Note: the PDK is modified. The flow below ran on IHP SG13G2 with a modified .lib file, in which the cells' delays, pin capacitances and power were randomly rescaled. The results are therefore not those of the original IHP SG13G2. The other PDK files (.lef, .gds, wire RC) are unchanged.

`config.mk`:
```
export PLATFORM = ihp-sg13g2
export DESIGN_NAME = sram_arbiter
export DESIGN_NICKNAME = d
export VERILOG_FILES = /design/src/rtl/sram_arbiter_pkg.sv /design/src/rtl/sram_arbiter_rr_pick.sv /design/src/rtl/sram_arbiter.sv
export SDC_FILE = /design/constraint.sdc
export NUM_CORES = 1
export LEC_CHECK = 0
export BUFFER_PORTS_ARGS = -buffer_cell sg13g2_buf_2
export CELL_PAD_IN_SITES_DETAIL_PLACEMENT = 2
export CELL_PAD_IN_SITES_GLOBAL_PLACEMENT = 2
export CORE_MARGIN = 20
export CORE_UTILIZATION = 28
export CTS_CLUSTER_DIAMETER = 30
export CTS_CLUSTER_SIZE = 6
export DETAILED_ROUTE_END_ITERATION = 10
export LIB_FILES = /design/modified/sg13g2_stdcell_typ_1p20V_25C.lib
export PLACE_DENSITY = 0.79
export SLEW_MARGIN = 20
export SYNTH_ARGS = -nofsm -noshare
export SYNTH_HDL_FRONTEND = slang
export SYNTH_SLANG_ARGS = --single-unit
```
`constraint.sdc`:
```
create_clock -name CLOCK_50_I -period 0.9 [get_ports CLOCK_50_I]
set_input_delay 0.27 -clock CLOCK_50_I [delete_from_list [all_inputs] [get_ports CLOCK_50_I]]
set_output_delay 0.27 -clock CLOCK_50_I [all_outputs]
set_load 0.05 [all_outputs]
```
`src/rtl/sram_arbiter_pkg.sv`:
```
// Shared decoder constants: arbiter states, frame buffer base addresses and
// fixed requester slots on the external SRAM port.
package sram_arbiter_pkg;

    typedef enum logic {
        S_ARB_IDLE,
        S_ARB_OWN
    } arb_state_e;

    localparam logic [17:0] U_BASE_ADDRESS   = 18'd38400;
    localparam logic [17:0] V_BASE_ADDRESS   = 18'd57600;
    localparam logic [17:0] RGB_BASE_ADDRESS = 18'd146944;

    localparam int unsigned REQ_M1       = 0;
    localparam int unsigned REQ_M2_FETCH = 1;
    localparam int unsigned REQ_M2_WB    = 2;
    localparam int unsigned REQ_SPARE    = 3;

endpackage

```
`src/rtl/sram_arbiter_rr_pick.sv`:
```
// Round-robin priority select: first requesting index at or after ptr,
// wrapping modulo NUM_REQ.
module sram_arbiter_rr_pick #(
    parameter int unsigned NUM_REQ = 4,
    parameter int unsigned IDX_W   = 2
) (
    input  logic [NUM_REQ-1:0] req,
    input  logic [IDX_W-1:0]   ptr,
    output logic [IDX_W-1:0]   idx,
    output logic               found
);

    int j;

    // Walk from farthest to nearest so the closest requester wins last.
    always_comb begin
        idx   = '0;
        found = 1'b0;
        j     = 0;
        for (int k = int'(NUM_REQ) - 1; k >= 0; k--) begin
            j = int'(ptr) + k;
            if (j >= int'(NUM_REQ)) begin
                j = j - int'(NUM_REQ);
            end
            if (req[IDX_W'(j)]) begin
                idx   = IDX_W'(j);
                found = 1'b1;
            end
        end
    end

endmodule

```
`src/rtl/sram_arbiter.sv`:
```
// Single-port SRAM arbiter: round-robin ownership with capped bursts,
// registered SRAM side and fixed-latency tagged read return.
module sram_arbiter
    import sram_arbiter_pkg::*;
#(
    parameter int unsigned NUM_REQ      = 4,
    parameter int unsigned ADDR_W       = 18,
    parameter int unsigned DATA_W       = 16,
    parameter int unsigned READ_LATENCY = 2,
    parameter int unsigned MAX_BURST    = 64
) (
    input  logic                      CLOCK_50_I,
    input  logic                      reset,
    input  logic [NUM_REQ-1:0]        req,
    input  logic [NUM_REQ-1:0]        req_we_n,
    input  logic [NUM_REQ*ADDR_W-1:0] req_addr,
    input  logic [NUM_REQ*DATA_W-1:0] req_wdata,
    output logic [NUM_REQ-1:0]        gnt,
    output logic [DATA_W-1:0]         rdata,
    output logic [NUM_REQ-1:0]        rdata_valid,
    input  logic [DATA_W-1:0]         SRAM_read_data,
    output logic [ADDR_W-1:0]         SRAM_address,
    output logic [DATA_W-1:0]         SRAM_write_data,
    output logic                      SRAM_we_n,
    output logic                      busy
);

    localparam int unsigned IDX_W  = (NUM_REQ > 1) ? $clog2(NUM_REQ) : 1;
    localparam int unsigned CNT_W  = $clog2(MAX_BURST + 1);
    localparam int unsigned PIPE_D = READ_LATENCY + 1;
    localparam logic [NUM_REQ-1:0] ONE = NUM_REQ'(1);

    arb_state_e             state_q, state_d;
    logic [IDX_W-1:0]       owner_q, owner_d;
    logic [IDX_W-1:0]       ptr_q, ptr_d;
    logic [CNT_W-1:0]       cnt_q, cnt_d;
    logic [NUM_REQ-1:0]     gnt_q, gnt_d;
    logic                   busy_q, busy_d;
    logic [ADDR_W-1:0]      addr_q, addr_d;
    logic [DATA_W-1:0]      wdata_q, wdata_d;
    logic                   we_n_q, we_n_d;
    logic [PIPE_D-1:0]      pipe_vld_q, pipe_vld_d;
    logic [IDX_W-1:0]       pipe_idx_q [PIPE_D];
    logic [IDX_W-1:0]       pipe_idx_d [PIPE_D];
    logic [DATA_W-1:0]      rdata_q, rdata_d;
    logic [NUM_REQ-1:0]     rdata_valid_q, rdata_valid_d;

    logic [IDX_W-1:0]       pick_idx;
    logic                   pick_found;
    logic                   own_req_c;
    logic                   own_we_n_c;
    logic [ADDR_W-1:0]      own_addr_c;
    logic [DATA_W-1:0]      own_wdata_c;
    logic                   others_c;
    logic                   beat_c;
    logic [IDX_W-1:0]       next_ptr_c;

    sram_arbiter_rr_pick #(
        .NUM_REQ (NUM_REQ),
        .IDX_W   (IDX_W)
    ) u_rr_pick (
        .req   (req),
        .ptr   (ptr_q),
        .idx   (pick_idx),
        .found (pick_found)
    );

    assign own_req_c   = req[owner_q];
    assign own_we_n_c  = req_we_n[owner_q];
    assign own_addr_c  = req_addr[owner_q*ADDR_W +: ADDR_W];
    assign own_wdata_c = req_wdata[owner_q*DATA_W +: DATA_W];
    assign others_c    = |(req & ~(ONE << owner_q));
    assign beat_c      = (state_q == S_ARB_OWN) && own_req_c;
    assign next_ptr_c  = (owner_q == IDX_W'(NUM_REQ - 1)) ? '0 : owner_q + IDX_W'(1);

    always_comb begin
        state_d       = state_q;
        owner_d       = owner_q;
        ptr_d         = ptr_q;
        cnt_d         = cnt_q;
        gnt_d         = gnt_q;
        addr_d        = addr_q;
        wdata_d       = wdata_q;
        we_n_d        = 1'b1;
        pipe_vld_d    = pipe_vld_q;
        pipe_idx_d    = pipe_idx_q;
        rdata_d       = rdata_q;
        rdata_valid_d = '0;

        case (state_q)
            S_ARB_IDLE: begin
                gnt_d = '0;
                if (pick_found) begin
                    owner_d = pick_idx;
                    gnt_d   = ONE << pick_idx;
                    cnt_d   = '0;
                    state_d = S_ARB_OWN;
                end
            end
            S_ARB_OWN: begin
                if (beat_c) begin
                    addr_d  = own_addr_c;
                    wdata_d = own_wdata_c;
                    we_n_d  = own_we_n_c;
                    if (cnt_q == CNT_W'(MAX_BURST - 1)) begin
                        // Cap reached: yield only if someone else is waiting.
                        cnt_d = '0;
                        if (others_c) begin
                            gnt_d   = '0;
                            ptr_d   = next_ptr_c;
                            state_d = S_ARB_IDLE;
                        end
                    end else begin
                        cnt_d = cnt_q + CNT_W'(1);
                    end
                end else begin
                    gnt_d   = '0;
                    ptr_d   = next_ptr_c;
                    cnt_d   = '0;
                    state_d = S_ARB_IDLE;
                end
            end
            default: state_d = S_ARB_IDLE;
        endcase

        busy_d = |gnt_d;

        // Read tag pipeline, aligned with SRAM data arrival.
        pipe_vld_d[0] = beat_c && own_we_n_c;
        pipe_idx_d[0] = owner_q;
        for (int i = 1; i < int'(PIPE_D); i++) begin
            pipe_vld_d[i] = pipe_vld_q[i-1];
            pipe_idx_d[i] = pipe_idx_q[i-1];
        end

        if (pipe_vld_q[PIPE_D-1]) begin
            rdata_d       = SRAM_read_data;
            rdata_valid_d = ONE << pipe_idx_q[PIPE_D-1];
        end
    end

    always_ff @(posedge CLOCK_50_I) begin
        if (reset) begin
            state_q       <= S_ARB_IDLE;
            owner_q       <= '0;
            ptr_q         <= '0;
            cnt_q         <= '0;
            gnt_q         <= '0;
            busy_q        <= 1'b0;
            addr_q        <= '0;
            wdata_q       <= '0;
            we_n_q        <= 1'b1;
            pipe_vld_q    <= '0;
            for (int i = 0; i < int'(PIPE_D); i++) begin
                pipe_idx_q[i] <= '0;
            end
            rdata_q       <= '0;
            rdata_valid_q <= '0;
        end else begin
            state_q       <= state_d;
            owner_q       <= owner_d;
            ptr_q         <= ptr_d;
            cnt_q         <= cnt_d;
            gnt_q         <= gnt_d;
            busy_q        <= busy_d;
            addr_q        <= addr_d;
            wdata_q       <= wdata_d;
            we_n_q        <= we_n_d;
            pipe_vld_q    <= pipe_vld_d;
            pipe_idx_q    <= pipe_idx_d;
            rdata_q       <= rdata_d;
            rdata_valid_q <= rdata_valid_d;
        end
    end

    assign gnt             = gnt_q;
    assign busy            = busy_q;
    assign SRAM_address    = addr_q;
    assign SRAM_write_data = wdata_q;
    assign SRAM_we_n       = we_n_q;
    assign rdata           = rdata_q;
    assign rdata_valid     = rdata_valid_q;

endmodule

```
`ihp-sg13g2_excerpts/config.mk`:
```
# Some lines of ihp-sg13g2/config.mk
# The design's config.mk overrides what is set with ?=.
export DONT_USE_CELLS += \
sg13g2_lgcp_1 \
sg13g2_sighold \
sg13g2_slgcp_1 \
sg13g2_dfrbp_2
export MIN_ROUTING_LAYER    ?= Metal2
export MAX_ROUTING_LAYER    ?= Metal5
```
`ihp-sg13g2_excerpts/tech.lef`:
```
# Some lines of ihp-sg13g2/lef/sg13g2_tech.lef
LAYER Metal2
  TYPE ROUTING ;
  DIRECTION VERTICAL ;
  PITCH 0.48 ;
  WIDTH 0.20 ;
END Metal2
LAYER Metal3
  TYPE ROUTING ;
  DIRECTION HORIZONTAL ;
  PITCH 0.42 ;
  WIDTH 0.20 ;
END Metal3
LAYER Metal4
  TYPE ROUTING ;
  DIRECTION VERTICAL ;
  PITCH 0.48 ;
  WIDTH 0.20 ;
END Metal4
LAYER Metal5
  TYPE ROUTING ;
  DIRECTION HORIZONTAL ;
  PITCH 0.42 ;
  WIDTH 0.20 ;
END Metal5
# Some lines of ihp-sg13g2/lef/sg13g2_stdcell.lef
SITE CoreSite
  CLASS CORE ;
  SIZE 0.48 BY 3.78 ;
END CoreSite
```
`ihp-sg13g2_excerpts/setRC.tcl`:
```
# Some lines of ihp-sg13g2/setRC.tcl
# kohm/um and pF/um, for estimates until the routed wires are extracted.
set_layer_rc -layer Metal2 -resistance 2.53519E-03 -capacitance 1.69121E-04
set_layer_rc -layer Metal3 -resistance 1.54329E-03 -capacitance 1.82832E-04
set_layer_rc -layer Metal4 -resistance 6.31424E-04 -capacitance 1.66454E-04
set_layer_rc -layer Metal5 -resistance 6.84051E-04 -capacitance 8.57431E-05
set_wire_rc -signal -resistance 2.07259E-03 -capacitance 1.73072E-04
set_wire_rc -clock -resistance 2.48603E-03 -capacitance 1.44812E-04
```
`ihp-sg13g2_excerpts/modified/cells.lib`:
```
/* Modified .lib (not the original IHP SG13G2 values) */
/* Excerpt of the modified library that the flow read. It holds, for a selection of cell families,
   the type with the most instances after synthesis of run 1. It also covers part of the worst setup
   path after layout of run 1. Delay tables are given for some arcs of that path, cut to the rows
   and columns near its slews and loads. The other tables are samples, cut to their first index
   points. Everything else is left out. */
/* /design/modified/sg13g2_stdcell_typ_1p20V_25C.lib (modified) */
library (sg13g2_stdcell_typ_1p20V_25C) {
  delay_model : table_lookup;
  capacitive_load_unit (1,pf);
  leakage_power_unit : "1pW";
  time_unit : "1ns";
  voltage_unit : "1V";
  input_threshold_pct_fall : 50;
  input_threshold_pct_rise : 50;
  nom_voltage : 1.2;
  output_threshold_pct_fall : 50;
  output_threshold_pct_rise : 50;
  slew_lower_threshold_pct_fall : 20;
  slew_lower_threshold_pct_rise : 20;
  slew_upper_threshold_pct_fall : 80;
  slew_upper_threshold_pct_rise : 80;
  power_lut_template (POWER_7x7ds1) {
    variable_1 : input_transition_time;
    variable_2 : total_output_net_capacitance;
  }
  lu_table_template (TIMING_DELAY_7x7ds1) {
    variable_1 : input_net_transition;
    variable_2 : total_output_net_capacitance;
  }
  power_lut_template (passive_POWER_7x1ds1) {
    variable_1 : input_transition_time;
  }
  cell (sg13g2_a21oi_1) {
    area : 9.072;
    cell_leakage_power : 109.898;
    pin (Y) {
      direction : "output";
      function : "!((A1*A2)+B1)";
      timing () {
        related_pin : "A2";
        timing_sense : negative_unate;
        timing_type : combinational;
        cell_rise (TIMING_DELAY_7x7ds1) {
          index_1 ("0.0186, 0.0966");
          index_2 ("0.001, 0.0234");
          values ( \
            "0.0390113, 0.13238", \
            "0.0590184, 0.155942" \
          );
        }
      }
    }
    pin (A1) {
      direction : "input";
      capacitance : 0.00421949;
    }
    pin (A2) {
      direction : "input";
      capacitance : 0.00426929;
    }
    pin (B1) {
      direction : "input";
      capacitance : 0.00402961;
    }
  }
  cell (sg13g2_and2_1) {
    area : 9.072;
    cell_leakage_power : 220.176;
    pin (X) {
      direction : "output";
      function : "(A*B)";
      timing () {
        related_pin : "A";
        timing_sense : positive_unate;
        timing_type : combinational;
        cell_rise (TIMING_DELAY_7x7ds1) {
          index_1 ("0.0186, 0.0966");
          index_2 ("0.001, 0.0234");
          values ( \
            "0.0324858, 0.0661902", \
            "0.0482587, 0.0824401" \
          );
        }
      }
    }
    pin (A) {
      direction : "input";
      capacitance : 0.00300022;
    }
    pin (B) {
      direction : "input";
      capacitance : 0.00299262;
    }
  }
  cell (sg13g2_buf_1) {
    area : 7.2576;
    cell_leakage_power : 137.896;
    pin (X) {
      direction : "output";
      function : "A";
      timing () {
        related_pin : "A";
        timing_sense : positive_unate;
        timing_type : combinational;
        cell_fall (TIMING_DELAY_7x7ds1) {
          index_1 ("0.0186, 0.0966, 0.174");
          index_2 ("0.001, 0.0234, 0.039");
          values ( \
            "0.0469015, 0.096023, 0.127069", \
            "0.0760784, 0.126501, 0.157606", \
            "0.0938247, 0.145483, 0.176685" \
          );
        }
      }
    }
    pin (A) {
      direction : "input";
      capacitance : 0.00244446;
    }
  }
  cell (sg13g2_buf_2) {
    area : 9.072;
    pin (X) {
      direction : "output";
      function : "A";
      timing () {
        related_pin : "A";
        timing_sense : positive_unate;
        timing_type : combinational;
        cell_rise (TIMING_DELAY_7x7ds1) {
          index_1 ("0.0966, 0.174");
          index_2 ("0.001, 0.0468, 0.078");
          values ( \
            "0.0832225, 0.146603, 0.185512", \
            "0.104782, 0.169482, 0.20845" \
          );
        }
      }
    }
    pin (A) {
      direction : "input";
      capacitance : 0.0028288;
    }
  }
  cell (sg13g2_dfrbpq_1) {
    area : 48.9888;
    cell_leakage_power : 689.197;
    pin (Q) {
      direction : "output";
      function : "IQ";
    }
    pin (CLK) {
      direction : "input";
      capacitance : 0.00340671;
      internal_power () {
        rise_power (passive_POWER_7x1ds1) {
          index_1 ("0.0186, 0.0966, 0.174");
          values ( \
            "0.010384, 0.0100209, 0.0100457" \
          );
        }
      }
    }
    pin (D) {
      direction : "input";
      capacitance : 0.00174613;
    }
    pin (RESET_B) {
      direction : "input";
      capacitance : 0.00625659;
    }
    ff (IQ,IQN) {
      clear : "RESET_B'";
      clocked_on : "CLK";
      next_state : "D";
    }
  }
  cell (sg13g2_dfrbpq_2) {
    area : 50.8032;
    pin (Q) {
      direction : "output";
      function : "IQ";
      timing () {
        related_pin : "CLK";
        timing_sense : non_unate;
        timing_type : rising_edge;
        cell_fall (TIMING_DELAY_7x7ds1) {
          index_1 ("0.0186, 0.0966, 0.174");
          index_2 ("0.001, 0.0468, 0.078");
          values ( \
            "0.126765, 0.174168, 0.200813", \
            "0.155323, 0.202672, 0.229346", \
            "0.174563, 0.221908, 0.248585" \
          );
        }
      }
    }
    pin (CLK) {
      direction : "input";
      capacitance : 0.00341824;
    }
    pin (D) {
      direction : "input";
      capacitance : 0.00175063;
    }
    pin (RESET_B) {
      direction : "input";
      capacitance : 0.00631079;
    }
    ff (IQ,IQN) {
      clear : "RESET_B'";
      clocked_on : "CLK";
      next_state : "D";
    }
  }
  cell (sg13g2_inv_1) {
    area : 5.4432;
    cell_leakage_power : 57.3329;
    pin (Y) {
      direction : "output";
      function : "!(A)";
      timing () {
        related_pin : "A";
        timing_sense : negative_unate;
        timing_type : combinational;
        cell_rise (TIMING_DELAY_7x7ds1) {
          index_1 ("0.0186, 0.0966, 0.174");
          index_2 ("0.001, 0.0234");
          values ( \
            "0.0143953, 0.0594278", \
            "0.0278834, 0.0891653", \
            "0.0346215, 0.112721" \
          );
        }
      }
    }
    pin (A) {
      direction : "input";
      capacitance : 0.00375636;
    }
  }
  cell (sg13g2_mux4_1) {
    area : 38.1024;
    cell_leakage_power : 790.457;
    pin (X) {
      direction : "output";
      function : "(A0*(!S0*!S1))+(A1*(S0*!S1))+(A2*(!S0*S1))+(A3*(S0*S1))";
      timing () {
        related_pin : "A0";
        timing_sense : positive_unate;
        timing_type : combinational;
        cell_rise (TIMING_DELAY_7x7ds1) {
          index_1 ("0.0186, 0.0966, 0.174");
          index_2 ("0.001, 0.0234");
          values ( \
            "0.0687465, 0.108588", \
            "0.085223, 0.125132", \
            "0.0990015, 0.139384" \
          );
        }
      }
      internal_power () {
        related_pin : "S1";
        rise_power (POWER_7x7ds1) {
          index_1 ("0.0186, 0.0966, 0.174");
          index_2 ("0.001, 0.0234");
          values ( \
            "0.00602354, 0.00626589", \
            "0.00626119, 0.00655474", \
            "0.00648147, 0.0067035" \
          );
        }
      }
    }
    pin (A0) {
      direction : "input";
      capacitance : 0.00319976;
    }
    pin (A1) {
      direction : "input";
      capacitance : 0.0031737;
    }
    pin (A2) {
      direction : "input";
      capacitance : 0.00319821;
    }
    pin (A3) {
      direction : "input";
      capacitance : 0.00326923;
    }
    pin (S0) {
      direction : "input";
      capacitance : 0.0094861;
    }
    pin (S1) {
      direction : "input";
      capacitance : 0.00577076;
    }
  }
  cell (sg13g2_nand2_1) {
    area : 7.2576;
    cell_leakage_power : 84.4954;
    pin (Y) {
      direction : "output";
      function : "!(A*B)";
      internal_power () {
        related_pin : "B";
        rise_power (POWER_7x7ds1) {
          index_1 ("0.0186, 0.0966, 0.174");
          index_2 ("0.001, 0.0234, 0.039");
          values ( \
            "0.00172634, 0.00185691, 0.00183506", \
            "0.00159133, 0.00173643, 0.00174103", \
            "0.00169429, 0.00168186, 0.0017147" \
          );
        }
      }
    }
    pin (A) {
      direction : "input";
      capacitance : 0.00305909;
    }
    pin (B) {
      direction : "input";
      capacitance : 0.00315681;
    }
  }
  cell (sg13g2_nand3_1) {
    area : 9.072;
    pin (Y) {
      direction : "output";
      function : "!(A*B*C)";
      timing () {
        related_pin : "C";
        timing_sense : negative_unate;
        timing_type : combinational;
        cell_fall (TIMING_DELAY_7x7ds1) {
          index_1 ("0.0186, 0.0966");
          index_2 ("0.001, 0.0234, 0.039");
          values ( \
            "0.0491499, 0.165561, 0.245481", \
            "0.0712879, 0.192436, 0.272784" \
          );
        }
      }
    }
    pin (A) {
      direction : "input";
      capacitance : 0.00305256;
    }
    pin (B) {
      direction : "input";
      capacitance : 0.00319006;
    }
    pin (C) {
      direction : "input";
      capacitance : 0.00315792;
    }
  }
  cell (sg13g2_nor2_1) {
    area : 7.2576;
    cell_leakage_power : 138.482;
    pin (Y) {
      direction : "output";
      function : "!(A+B)";
    }
    pin (A) {
      direction : "input";
      capacitance : 0.00334475;
    }
    pin (B) {
      direction : "input";
      capacitance : 0.00321097;
    }
  }
  cell (sg13g2_nor4_1) {
    area : 10.8864;
    pin (Y) {
      direction : "output";
      function : "!(A+B+C+D)";
      timing () {
        related_pin : "B";
        timing_sense : negative_unate;
        timing_type : combinational;
        cell_rise (TIMING_DELAY_7x7ds1) {
          index_1 ("0.0186, 0.0966");
          index_2 ("0.001, 0.0234, 0.039");
          values ( \
            "0.0554865, 0.188908, 0.280529", \
            "0.0680175, 0.202053, 0.293974" \
          );
        }
      }
    }
    pin (A) {
      direction : "input";
      capacitance : 0.00328543;
    }
    pin (B) {
      direction : "input";
      capacitance : 0.0033033;
    }
    pin (C) {
      direction : "input";
      capacitance : 0.00326956;
    }
    pin (D) {
      direction : "input";
      capacitance : 0.00311585;
    }
  }
  cell (sg13g2_o21ai_1) {
    area : 9.072;
    cell_leakage_power : 225.419;
    pin (Y) {
      direction : "output";
      function : "!((A1+A2)*B1)";
      timing () {
        related_pin : "A1";
        timing_sense : negative_unate;
        timing_type : combinational;
        cell_rise (TIMING_DELAY_7x7ds1) {
          index_1 ("0.0186, 0.0966");
          index_2 ("0.001, 0.0234");
          values ( \
            "0.043447, 0.145358", \
            "0.0619764, 0.166421" \
          );
        }
      }
    }
    pin (A1) {
      direction : "input";
      capacitance : 0.00428187;
    }
    pin (A2) {
      direction : "input";
      capacitance : 0.00424256;
    }
    pin (B1) {
      direction : "input";
      capacitance : 0.00407623;
    }
  }
  cell (sg13g2_or4_1) {
    area : 14.5152;
    cell_leakage_power : 151.413;
    pin (X) {
      direction : "output";
      function : "(A+B+C+D)";
      timing () {
        related_pin : "A";
        timing_sense : positive_unate;
        timing_type : combinational;
        cell_rise (TIMING_DELAY_7x7ds1) {
          index_1 ("0.0186, 0.0966");
          index_2 ("0.0234, 0.039");
          values ( \
            "0.109753, 0.145101", \
            "0.144094, 0.179454" \
          );
        }
      }
    }
    pin (A) {
      direction : "input";
      capacitance : 0.00292427;
    }
    pin (B) {
      direction : "input";
      capacitance : 0.00282178;
    }
    pin (C) {
      direction : "input";
      capacitance : 0.00278476;
    }
    pin (D) {
      direction : "input";
      capacitance : 0.00269199;
    }
  }
  cell (sg13g2_tiehi) {
    area : 7.2576;
    cell_leakage_power : 59.2274;
    pin (L_HI) {
      direction : "output";
      function : "1";
    }
  }
  cell (sg13g2_xnor2_1) {
    area : 14.5152;
    cell_leakage_power : 233.72;
    pin (Y) {
      direction : "output";
      function : "!(A^B)";
      timing () {
        related_pin : "A";
        timing_sense : non_unate;
        timing_type : combinational;
        cell_rise (TIMING_DELAY_7x7ds1) {
          index_1 ("0.0186, 0.0966, 0.174");
          index_2 ("0.001, 0.0234");
          values ( \
            "0.0495005, 0.169638", \
            "0.0745634, 0.198911", \
            "0.090133, 0.224194" \
          );
        }
      }
    }
    pin (A) {
      direction : "input";
      capacitance : 0.00697102;
    }
    pin (B) {
      direction : "input";
      capacitance : 0.0063095;
    }
  }
}
```
(results with the modified .lib)
After elaboration in Yosys (flattened, before gate mapping)

Cells that the tools add are included.

Register bits after elaboration: 81
Input bits: 162
Output and inout port bits: 60
Word-level logic and storage cells: 104

$add $sub $neg: 9
Multipliers: 1
$lt $le $gt $ge: 9
Equality and inequality tests: 5
Shifts and indexed selects: 5
Multiplexer cells: 46
Bitwise gates (word level): 5
Reductions and logical operators: 9

Operators with widths:

| cell                                                 | number |
|---|---|
| variable part select 72 x 8 -> 18 bit                | 1 |
| variable part select 64 x 7 -> 16 bit                | 1 |
| two-way mux 2 bit                                    | 12 |
| two-way mux 7 bit                                    | 3 |
| two-way mux 1 bit                                    | 18 |
| < comparator 2 x 4 -> 1 bit (second input constant)  | 4 |
| two-way mux 4 bit                                    | 4 |
| case mux 7 bit (2 select lines)                      | 1 |
| binary-select mux 1 bit (select 2 bit)               | 6 |
| left shift 1 x 2 -> 4 bit (first input constant)     | 3 |
| >= comparator 3 bit (second input constant)          | 3 |
| case mux 4 bit (2 select lines)                      | 1 |
| OR reduction 4 bit                                   | 2 |
| subtractor 2 x 1 -> 2 bit (second input constant)    | 4 |
| adder 7 x 1 -> 7 bit (second input constant)         | 1 |
| == test 7 x 6 -> 1 bit (second input constant)       | 1 |
| adder 2 x 2 -> 3 bit (second input constant)         | 2 |
| multiplier 2 x 4 -> 6 bit (second input constant)    | 1 |
| bitwise AND 4 bit                                    | 1 |
| != test 2 bit (second input constant)                | 2 |
| NOT 4 bit                                            | 1 |
| AND reduction 2 bit                                  | 2 |
| adder 2 x 1 -> 3 bit (second input constant)         | 1 |
| >= comparator 2 x 3 -> 1 bit (second input constant) | 1 |
| other kinds (10)                                     | 13 |

Logic depth before layout (Yosys ltp)

Gate-level depths: netlist of run 1.

Depth in word-level cells: 14
Gate-level depth with buffers: 8
Mapped depth without buffers: 5

By module

Synthesis of run 1 repeated with hierarchy kept, for this count alone.

Cell total of the unflattened synthesis: 410
Area, all modules: 7979.7 µm²

By module, submodules not included:

| module               | instances | cells each | area each (µm²) | seq. area each (µm²) |
|---|---|---|---|---|
| sram_arbiter         | 1         | 397        | 7845.4          | 3968.1 |
| sram_arbiter_rr_pick | 1         | 13         | 134.3           | 0.0 |

Least setup slack after synthesis of run 1

No wires, ideal clock.

Path kind: input -> register
Start: input port req[1]
End: register ptr_q[1]
Setup time: 0.092 ns
Data arrival time: 0.854 ns
Data required time: 0.808 ns
Slack: -0.046 ns
Stages: 7
Buffers on the path: 2
Cells stage by stage: buf_2 > or2_1 > nor4_1 > or4_1 > buf_4 > and4_1 > or4_1

Word-level cells in the longest chain between the ends: 5
Elaborated cells between the ends (all ways): 9
Those cells by class: 2 x eq/ne; 3 x mux; 1 x bitwise; 3 x reduce/logical

RTL lines:

| what                                                                     | line                | RTL |
|---|---|---|
| start, declared                                                          | sram_arbiter.sv:14  | `input logic [NUM_REQ-1:0] req,` |
| binary-select mux 1 bit (select 2 bit)                                   | sram_arbiter.sv:68  | `assign own_req_c = req[owner_q];` |
| two-way mux 1 bit (implied by the code)                                  | sram_arbiter.sv:68  |  |
| logical AND 1 bit                                                        | sram_arbiter.sv:73  | `assign beat_c = (state_q == S_ARB_OWN) && own_req_c;` |
| != test 2 x 1 -> 1 bit (no source line) or != test 2 bit (tied branches) | --                  |  |
| AND reduction 3 bit (no source line)                                     | --                  |  |
| end signal, assigned                                                     | sram_arbiter.sv:162 | `ptr_q <= ptr_d;` |
| end, declared                                                            | sram_arbiter.sv:35  | `logic [IDX_W-1:0] ptr_q, ptr_d;` |

Several ways; a longest one is shown, not always the timed one. The select of a mux whose other input is x is not followed.
A chain may end at the register's enable or synchronous reset.

Worst setup path in the final report of run 1

Start: register owner_q[1]
End: register gnt_q[1] (netlist: gnt[1])

Word-level cells in the longest chain between the ends: 8
Elaborated cells between the ends (all ways): 11
Those cells by class: 1 x shift; 6 x mux; 2 x bitwise; 2 x reduce/logical

RTL lines:

| what                              | line                | RTL |
|---|---|---|
| start, declared                   | sram_arbiter.sv:34  | `logic [IDX_W-1:0] owner_q, owner_d;` |
| start signal, assigned            | sram_arbiter.sv:161 | `owner_q <= owner_d;` |
| left shift 1 x 2 -> 4 bit         | sram_arbiter.sv:72  | `assign others_c = \|(req & ~(ONE << owner_q));` |
| NOT 4 bit                         | sram_arbiter.sv:72  |  |
| bitwise AND 4 bit                 | sram_arbiter.sv:72  |  |
| OR reduction 4 bit                | sram_arbiter.sv:72  |  |
| two-way mux 4 bit                 | sram_arbiter.sv:108 | `if (others_c) begin` |
| two-way mux 4 bit                 | sram_arbiter.sv:105 | `if (cnt_q == CNT_W'(MAX_BURST - 1)) begin` |
| two-way mux 4 bit *               | sram_arbiter.sv:101 | `if (beat_c) begin` |
| case mux 4 bit (2 select lines) * | sram_arbiter.sv:90  | `case (state_q)` |
| end signal, assigned              | sram_arbiter.sv:164 | `gnt_q <= gnt_d;` |
| end, declared                     | sram_arbiter.sv:37  | `logic [NUM_REQ-1:0] gnt_q, gnt_d;` |

Every way passes the cells marked *; elsewhere a longest branch is shown, timed or not. The select of a mux whose other input is x is not followed.

Use of the excerpt's cells after synthesis of run 1

Instances and area:

| cell type                     | number | total area (µm²) |
|---|---|---|
| nand2_1                       | 91     | 660.4 |
| dfrbpq_1                      | 81     | 3968.1 |
| a21oi_1                       | 69     | 626.0 |
| mux4_1                        | 36     | 1371.7 |
| buf_1                         | 16     | 116.1 |
| buf_2                         | 15     | 136.1 |
| inv_1                         | 12     | 65.3 |
| nor2_1                        | 10     | 72.6 |
| nor4_1                        | 8      | 87.1 |
| nand3_1                       | 6      | 54.4 |
| and2_1                        | 5      | 45.4 |
| o21ai_1                       | 5      | 45.4 |
| or4_1                         | 4      | 58.1 |
| xnor2_1                       | 1      | 14.5 |
| tiehi                         | 1      | 7.3 |
| types not in the excerpt (13) | 69     | 776.6 |
| all cells                     | 429    | 8104.9 |

Cell delays on the worst setup path of the routed design of run 1

Extracted parasitics: loads include the wires, and delays are computed at the effective capacitance, not at the whole load.

Path kind: register -> register
Launch clock arrival: 0.2692 ns

Arc by arc:

| cell type | timing arc | transitions | input wire delay (ns) | input transition (ns) | load capacitance (pF) | arc delay (ns) |
|---|---|---|---|---|---|---|
| dfrbpq_2  | CLK->Q     | rise->fall  | 0.0000                | 0.0257                | 0.0424                | 0.1718 |
| buf_1     | A->X       | fall->fall  | 0.0006                | 0.0591                | 0.0082                | 0.0779 |
| nor4_1    | B->Y       | fall->rise  | 0.0001                | 0.0313                | 0.0055                | 0.0844 |
| or4_1     | A->X       | rise->rise  | 0.0000                | 0.0753                | 0.0331                | 0.1562 |
| buf_2     | A->X       | rise->rise  | 0.0007                | 0.1135                | 0.0174                | 0.1106 |
| nand3_1   | C->Y       | rise->fall  | 0.0001                | 0.0430                | 0.0066                | 0.0855 |
| a21oi_1   | A2->Y      | fall->rise  | 0.0001                | 0.0696                | 0.0074                | 0.0796 |

Data arrival time: 1.0369 ns
Data required time: 1.0744 ns
Slack: 0.0374 ns

(results with the modified .lib)
==> results of run 1 <==
-- cell usage after synthesis (8+ instances only) --
cell / number
buf_1: 16
buf_2: 15
nor3_1: 8
nand2b_1: 20
inv_1: 12
nand2_1: 91
buf_4: 11
nor4_1: 8
a21oi_1: 69
dfrbpq_1: 81
nor2_1: 10
nor2b_1: 9
mux4_1: 36
-- stage by stage --
step	hold slack [ns]	util (%)	TNS [ns]
after floorplan	0.169	-	0
after global placement	0.170	39.2	-0.872
after detailed placement	0.173	39.3	-2.37
after CTS	0.123	42.3	0
after global routing	0.120	42.3	0
final	0.145	42.3	0
-- power by group --
part	total (W)	switching [W]	internal (W)
sequential	0.00485	0.0000688	0.00478
combinational	0.00143	0.000817	0.000614
clock	0.00346	0.00136	0.00210
total	0.00974	0.00225	0.00749
-- cell families (layout without fill, tap and decap cells) --
logic type,after synthesis,after routing,synth area share (%)
and+or+nand+nor,178,178,18.7
DFF,81,81,49.0
AOI/OAI and AO/OA,75,75,8.46
buffers and inverters,56,344,6.47
muxes,37,37,17.1
other,1,81,0.0895
xor gates and xnor gates,1,1,0.179
-- cell type report --
type,instances,area [µm²],share of cell area (%)
Sequential cell,81,3980,33.2
Multi-Input combinational cell,291,3610,30.2
Timing Repair Buffer,300,2890,24.2
Clock buffer,17,749,6.27
Tie cell,81,588,4.92
Clock inverter,15,81.6,0.683
Inverter,12,65.3,0.546
-- what timing repair did --
action	CTS	global route
endpoints found under the hold margin	0	0
setup buffers	1	2
gates resized for setup	4	0
endpoints found under the setup margin	9	6
pin swaps	2	1
-- layer usage --
| layer | up-vias | share of wire, % |
|---|---|---|
| Metal5 | - | 0 |
| Metal4 | 0 | 0.34 |
| Metal3 | 15 | 47 |
| Metal2 | 1926 | 53 |
| Metal1 | 2248 | - |
-- flip-flops by register name, summed over array words and instances (netlist names), 2 cells and up --
signal,count
SRAM_address,18
SRAM_write_data,16
rdata,16
cnt_q,7
gnt,4
pipe_idx_d,4
rdata_valid,4
pipe_vld_q,3
owner_q,2
pipe_idx_q,2
ptr_q,2
-- worst reg2reg max path, delay by kind of cell, from the launching register on --
kind | cells | stage delay [ns]
simple gates | 3 | 0.33
buf+inv | 2 | 0.19
compound gates | 1 | 0.08
flops | 1 | 0.17
-- worst paths after layout --
kind,start,end,slack (ns),cells after the start
worst max-delay path,owner_q[1],gnt[1],0.04,6
worst min-delay path,SRAM_read_data[10],rdata[10],0.14,3
worst max register to register,owner_q[1],gnt[1],0.04,6
worst min register to register,pipe_vld_q[0],pipe_vld_q[1],0.18,1
==> flow_summary.yaml, run 1 <==
status:
  status: "finished, violations left"
  violations: "max-fanout violations"
global_routing:
  grt_max_degree: 17
  globalRoutemetal2Util_pct: 17.6
  grt_pass1_wl_um: 35600
  busiest_layer: "Metal2"
  grt.metal4_usage_pct: 0
  gr-usage-all-layers_pct: 7.27
  grt_overflow: 0
  grt_use_metal3_pct: 12.1
  antenna_found_initial: 0
  grt_pass1_vias: 4705
worst_setup_path:
  cp_cell_sequence: "buf_1, nor4_1, or4_1, buf_2, nand3_1, a21oi_1"
  crit_buf_inv: 2
  start_kind: "flop"
  crit_path_top_delay_cell: "dfrbpq_2"
  cpPeakStageDelay_ns: 0.17
  cp-end-kind: "flop"
  crit_path_max_fanout: 7
  path_class: "flop to flop"
  path_delay_family: "simple AND/OR/NAND/NOR gates"
  cp.required_ns: 1.07
  crit_arrival_ns: 1.04
route:
  wl_metal2_um: 12700
  first_pass_iters: 4
  final_antenna_net_count: 0
  wl_metal3_um: 11300
  wl_metal4_um: 82
  avgRoutedWirePerCell_um: 30.3
  via_count: 4189
  drt_iter0_drc: 137
  via_per_inst: 5.26
  totalWireLength_um: 24100
  drc: 0
cells_and_area:
  final_area_um2: 12000
  nets: 946
  area_growth_pct: 47.5
  antenna_cells: 0
  nFillCells: 1859
  final_common_cell: "buf_2"
  layout_common_cells: "buf_2, nand2_1, tiehi, dfrbpq_1, a21oi_1"
  layout.cells.non_filler: 797
  drive_gt1_share_pct: 34.1
timing:
  finClkSkew_ns: 0.00385
  timing.fmax_mhz: 1160
  drv_fanout: 1
  period_needed_ns: 0.863
  slew_violations: 0
  slew_headroom_pct: 91.6
  finalSetupViolCount: 0
  finalWorstSetupSlack_ns: 0.0375
  grt_setup_unrepaired: "no"
  post-route-period-util_pct: 95.8
  worst_pin_slew_ns: 0.211
  hold_viol: 0
pwr:
  power_density_nw_per_um2: 815
  max-vdd-ir-drop_v: 0.00746
  leakagePower_nw: 1150
  power_w: 0.00974
cts:
  clock_latency_ns: 0.27
  cts-root-buf: "buf_8"
  cts_hold_buf: 0
  cts_buffer_depth: 2
  path_clk_slew_ns: 0.03
  numCtsBuffers: 17
  cts_max_level: 4
  cts_tree: "built"
  cts_sinks: 81
floorplanning:
  coreArea_um2: 28300
  ios: 222
  die_h_um: 210
  num_rows: 44
  start_util_pct: 28.7
  tap_cells: 0
  dieArea_um2: 44200
  die_w_um: 210
logic_synthesis:
  netlist.area_leader.share_pct: 49.0
  ys_seq_elements: 81
  syn_area_um2: 8100
  yosys.cell_types.count: 28
  yosys.area.top_type: "dfrbpq_1"
  seq_area_frac_synth_pct: 49.0
  synth_ff_type: "dfrbpq_1"
  synth_cells: 429
  synth.avg_cell_area_um2: 18.9
  synth.area.top_cells: "dfrbpq_1, mux4_1, nand2_1, a21oi_1, nand2b_1"
  yosys_warnings: 1
placement:
  post_dp_cell_area_um2: 11100
  place_ws_ns: -0.146
  gp_congestion: 0.653
  place_hpwl_um: 20800
  dpl.cell_count: 762
  io_buffers: 221
job:
  drv_cap: 0
min_path:
  hold_path.class: "primary input to flop"
Power figures use the tool's default switching activity.
==> run 2: changes to the inputs <==
Settings changed: CELL_PAD_IN_SITES_DETAIL_PLACEMENT 2 to 0, CELL_PAD_IN_SITES_GLOBAL_PLACEMENT 2 to 1, CORE_UTILIZATION 28 to 34, CTS_BUF_LIST set to sg13g2_buf_16, PLACE_DENSITY 0.79 to 0.78.
(results with the modified .lib)
==> run 2 against run 1 <==
  * The flow still finishes with violations (max-fanout violations)
  * Global-route usage barely moved
  * Clock skew increased by 0.0036 ns
  * Cell area down 0.12%
  * Combinational power fell by 3%
  * Count of clock-buffer cells in the layout unchanged
  * Largest power group unchanged
==> flow_summary.yaml, run 2 (synthesis gave the netlist of run 1 again) <==
cts:
  cts-root-buf: "buf_16"
  path_clk_slew_ns: 0.02
  numCtsBuffers: 17
  cts_buffer_depth: 2
  clock_latency_ns: 0.19
  cts_max_level: 4
  cts_sinks: 81
  cts_tree: "built"
pwr:
  power_w: 0.00977
  power_density_nw_per_um2: 818
  max-vdd-ir-drop_v: 0.0147
  leakagePower_nw: 847
cells_and_area:
  layout_common_cells: "buf_2, nand2_1, tiehi, dfrbpq_1, a21oi_1"
  final_util_pct: 51.3
  largest_reg_flops: 18
  area_growth_pct: 47.3
  final_area_um2: 11900
  antenna_cells: 0
  final_common_cell: "buf_2"
  drive_gt1_share_pct: 34.3
  nets: 940
global_routing:
  gr-usage-all-layers_pct: 7.23
  grt_pass1_vias: 4463
  grt_max_degree: 17
  antenna_found_initial: 0
  grt_overflow: 0
  grt_pass1_wl_um: 30400
worst_setup_path:
  crit_path_max_fanout: 5
  reg2reg_depth: 6
  crit_buf_inv: 1
  start_kind: "flop"
  r2r-end: "ptr_q[0]"
  cp.required_ns: 1.01
  reg2reg_slack_ns: 0.04
  cpPeakStageDelay_ns: 0.20
  crit_start: "cnt_q[2]"
  path_common_cell: "or4_1"
  crit_path_top_delay_cell: "or4_1"
  cp-end-kind: "flop"
  reg2reg_from: "cnt_q[2]"
  crit_arrival_ns: 0.97
  cp_cell_sequence: "and3_1, nand4_1, or4_1, buf_2, nor4_1, or4_1"
  path_delay_family: "simple AND/OR/NAND/NOR gates"
  path_class: "flop to flop"
placement:
  post_dp_cell_area_um2: 11100
  place_hpwl_um: 17400
  place_ws_ns: -0.0658
  gp_congestion: 0.638
  io_buffers: 221
timing:
  drv_fanout: 1
  period_needed_ns: 0.857
  slew_violations: 0
  finClkSkew_ns: 0.00746
  finalSetupViolCount: 0
  grt_setup_unrepaired: "no"
  post-route-period-util_pct: 95.3
  hold_viol: 0
  finalWorstSetupSlack_ns: 0.0426
  timing.fmax_mhz: 1170
  slew_headroom_pct: 90.8
  fin_setup_tns_ns: 0
  worst_pin_slew_ns: 0.231
route:
  via_count: 4002
  wl_metal2_um: 10200
  wl_metal4_um: 118
  drc: 0
  totalWireLength_um: 20600
  first_pass_iters: 4
  wl_metal3_um: 10300
  final_antenna_net_count: 0
  avgRoutedWirePerCell_um: 26.1
  drt_iter0_drc: 166
  maxUsedRoutingLayer: "Metal4"
  via_per_inst: 5.06
floorplanning:
  die_h_um: 194
  tap_cells: 0
  num_rows: 40
  start_util_pct: 34.8
  ios: 222
  die_w_um: 194
  coreArea_um2: 23300
  dieArea_um2: 37800
status:
  violations: "max-fanout violations"
  status: "finished, violations left"
min_path:
  hold_path.class: "flop to flop"
  min_to: "pipe_idx_q[0]"
  hp-start: "pipe_idx_d[0]"
  whs_path_depth: 1
job:
  drv_cap: 0
[run 2: how the worst max path moves through the flow]
stage                        to  cells past startpoint
2_1_floorplan          ptr_q[0]                      7
3_3_place_gp             gnt[0]                      7
3_5_place_dp   SRAM_address[13]                      7
4_1_cts                  gnt[3]                      6
5_1_grt                  gnt[3]                      6
6_report               ptr_q[0]                      6
[run 2: timing repair]
| action | 4_1_cts | 5_1_grt |
|---|---|---|
| setup endpoints to repair | 0 | 33 |
| setup buffers | 0 | 1 |
| gates resized for setup | 0 | 6 |
| hold buffers | 0 | 0 |
[run 2: per-layer routing]
layer | global-route usage [%] | up-vias
Metal1 | - | 2232
Metal2 | 16.1 | 1741
Metal3 | 13.1 | 29
Metal4 | 0 | 0
Metal5 | 0 | -
[run 2: through the flow]
stage / hold WS (ns) / cells
floorplan: 0.169 / 509
finish: 0.170 / 791
CTS: 0.169 / 790
global placement: 0.171 / 758
global route: 0.154 / 791
detailed placement: 0.171 / 758
[run 2: layout make-up]
type                    count  area [µm²]
tie cells                  81         588
clock buffers              17         771
clock inverters            15        81.6
repair buffers            294        2840
multi-input cells         291        3620
flip-flops and latches     81        3980
fillers                  1357       11400
inverters                  12        65.3
[run 2: worst register-to-register path, stage delays in order, from the launching register on]
cell	delay, ns
dfrbpq_2	0.15
and3_1	0.07
nand4_1	0.12
or4_1	0.21
buf_2	0.10
nor4_1	0.07
or4_1	0.08
[run 2: where the power goes]
group	internal, W	switching, W
registers	0.00479	0.0000681
clock network	0.00215	0.00137
logic	0.000608	0.000786
==> run 3: changes to the inputs <==
Settings changed: CTS_BUF_LIST sg13g2_buf_16 to not set.
(results with the modified .lib)
==> run 3 against run 2 <==
  * The flow still finishes with violations (max-fanout violations)
  * Register-to-register slack barely moved
  * Clock power fell by 2%
  * Cell area fell by 0.14%
  * Count of clock-buffer cells in the layout did not move
  * Sequential share of layout area barely moved
  * Clock skew barely moved
  * First-iteration DRC count fell by 1.2%
  * Via count fell by 0.20%
  * Combinational power barely moved
  * Flip-flop and latch count did not move
  * Critical endpoint unchanged
  * Largest power group unchanged
==> flow_summary.yaml, run 3 (synthesis gave the netlist of run 1 again) <==
timing:
  period_needed_ns: 0.855
  post-route-period-util_pct: 95.0
  drv_fanout: 1
  slew_violations: 0
  timing.fmax_mhz: 1170
  hold_ws_ns: 0.143
  slew_headroom_pct: 90.8
  grt_setup_unrepaired: "no"
  finalSetupViolCount: 0
  worst_pin_slew_ns: 0.231
  finClkSkew_ns: 0.00721
  hold_viol: 0
floorplanning:
  tap_cells: 0
  coreArea_um2: 23300
  dieArea_um2: 37800
  die_w_um: 194
  ios: 222
  die_h_um: 194
  start_util_pct: 34.8
  num_rows: 40
cells_and_area:
  drive_gt1_share_pct: 34.3
  nFillCells: 1356
  final_area_um2: 11900
  layout_common_cells: "buf_2, nand2_1, tiehi, dfrbpq_1, a21oi_1"
  nets: 940
  layout.cells.non_filler: 791
  final-seq-area_um2: 3980
  antenna_cells: 0
  area_growth_pct: 47.1
  final_common_cell: "buf_2"
  multi_input_area_um2: 3620
  largest_reg_flops: 18
global_routing:
  grt_overflow: 0
  gr-usage-all-layers_pct: 7.24
  grt_pass1_wl_um: 30400
  antenna_found_initial: 0
  grt_max_degree: 17
  grt_pass1_vias: 4463
cts:
  cts_hold_buf: 0
  path_clk_slew_ns: 0.03
  cts_sinks: 81
  numCtsBuffers: 17
  clock_latency_ns: 0.27
  cts-root-buf: "buf_8"
  cts_buffer_depth: 2
  cts_max_level: 4
  cts_tree: "built"
worst_setup_path:
  cp.required_ns: 1.08
  path_class: "flop to flop"
  cp-end-kind: "flop"
  start_kind: "flop"
  reg2reg_depth: 6
  reg2reg_slack_ns: 0.04
  crit_path_max_fanout: 5
  crit_arrival_ns: 1.04
  r2r-end: "ptr_q[0]"
  reg2reg_from: "cnt_q[2]"
  crit_start: "cnt_q[2]"
placement:
  dpl.cell_count: 758
  place_hpwl_um: 17400
  gp_congestion: 0.638
  post_dp_cell_area_um2: 11100
  io_buffers: 221
route:
  final_antenna_net_count: 0
  via_per_inst: 5.05
  via_count: 3994
  drt_iter0_drc: 164
  first_pass_iters: 4
  totalWireLength_um: 20600
  avgRoutedWirePerCell_um: 26.1
  drc: 0
min_path:
  hp-start: "SRAM_read_data[4]"
  whs_path_depth: 3
  hold_path.class: "primary input to flop"
  min_to: "rdata[4]"
status:
  status: "finished, violations left"
  violations: "max-fanout violations"
pwr:
  power_w: 0.00971
  leakagePower_nw: 848
  power_density_nw_per_um2: 814
  max-vdd-ir-drop_v: 0.0181
job:
  drv_cap: 0
run 3: cell count changes in the layout (fill, tap and decap cells not counted):
cell / previous run / this run
buf_4: 1 / 2
buf_16: 20 / 19
buf_8: 10 / 11
buf_2: 234 / 233
run 3: repair_timing:
| item | in CTS | in global routing |
|---|---|---|
| setup buffers | 0 | 1 |
| endpoints found under the setup margin | 0 | 34 |
| resized for setup | 0 | 7 |
run 3: power by group:
part	total, W	switching, W	internal (W)
Clock	0.00346	0.00137	0.00210
Combinational	0.00140	0.000787	0.000609
Sequential	0.00485	0.0000677	0.00478
run 3: metrics by stage:
stage / setup slack [ns] / util [%] / setup TNS [ns]
global route: 0.00220 / 51.2 / 0
CTS: 0.00212 / 51.1 / 0
finish: 0.0447 / 51.2 / 0
detailed placement: -0.0658 / 47.5 / -1.72
floorplan: 0.00150 / - / 0
global placement: -0.0487 / 47.5 / -1.09
run 3: metal layers:
layer   global-route usage (%)  share of wire (%)  wire length [µm]  up-vias
Metal2                    16.1                 50             10200     1731
Metal1                       -                  -                 -     2231
Metal5                       0                  0                 0        -
Metal3                    13.1                 50             10300       32
Metal4                       0               0.56               115        0
run 3: worst max path at each step:
stage	to	slack, ns
6_report	ptr_q[0]	0.04
5_1_grt	gnt[3]	0.002
4_1_cts	gnt[3]	0.002
3_5_place_dp	SRAM_address[13]	-0.07
3_3_place_gp	gnt[0]	-0.05
2_1_floorplan	ptr_q[0]	0.002
run 3: worst max-delay path: stages, from the launching register on:
cell and delay [ns]:
dfrbpq_2 0.15, and3_1 0.07, nand4_1 0.12, or4_1 0.20
buf_2 0.10, nor4_1 0.06, or4_1 0.08
run 3: area by class of cell:
class	count	share of cell area, %
Multi-Input combinational cell	291	30.3
Timing Repair Buffer	294	23.9
Clock buffer	17	6.28
Tie cell	81	4.93
Clock inverter	15	0.685
Inverter	12	0.548
Sequential cell	81	33.3
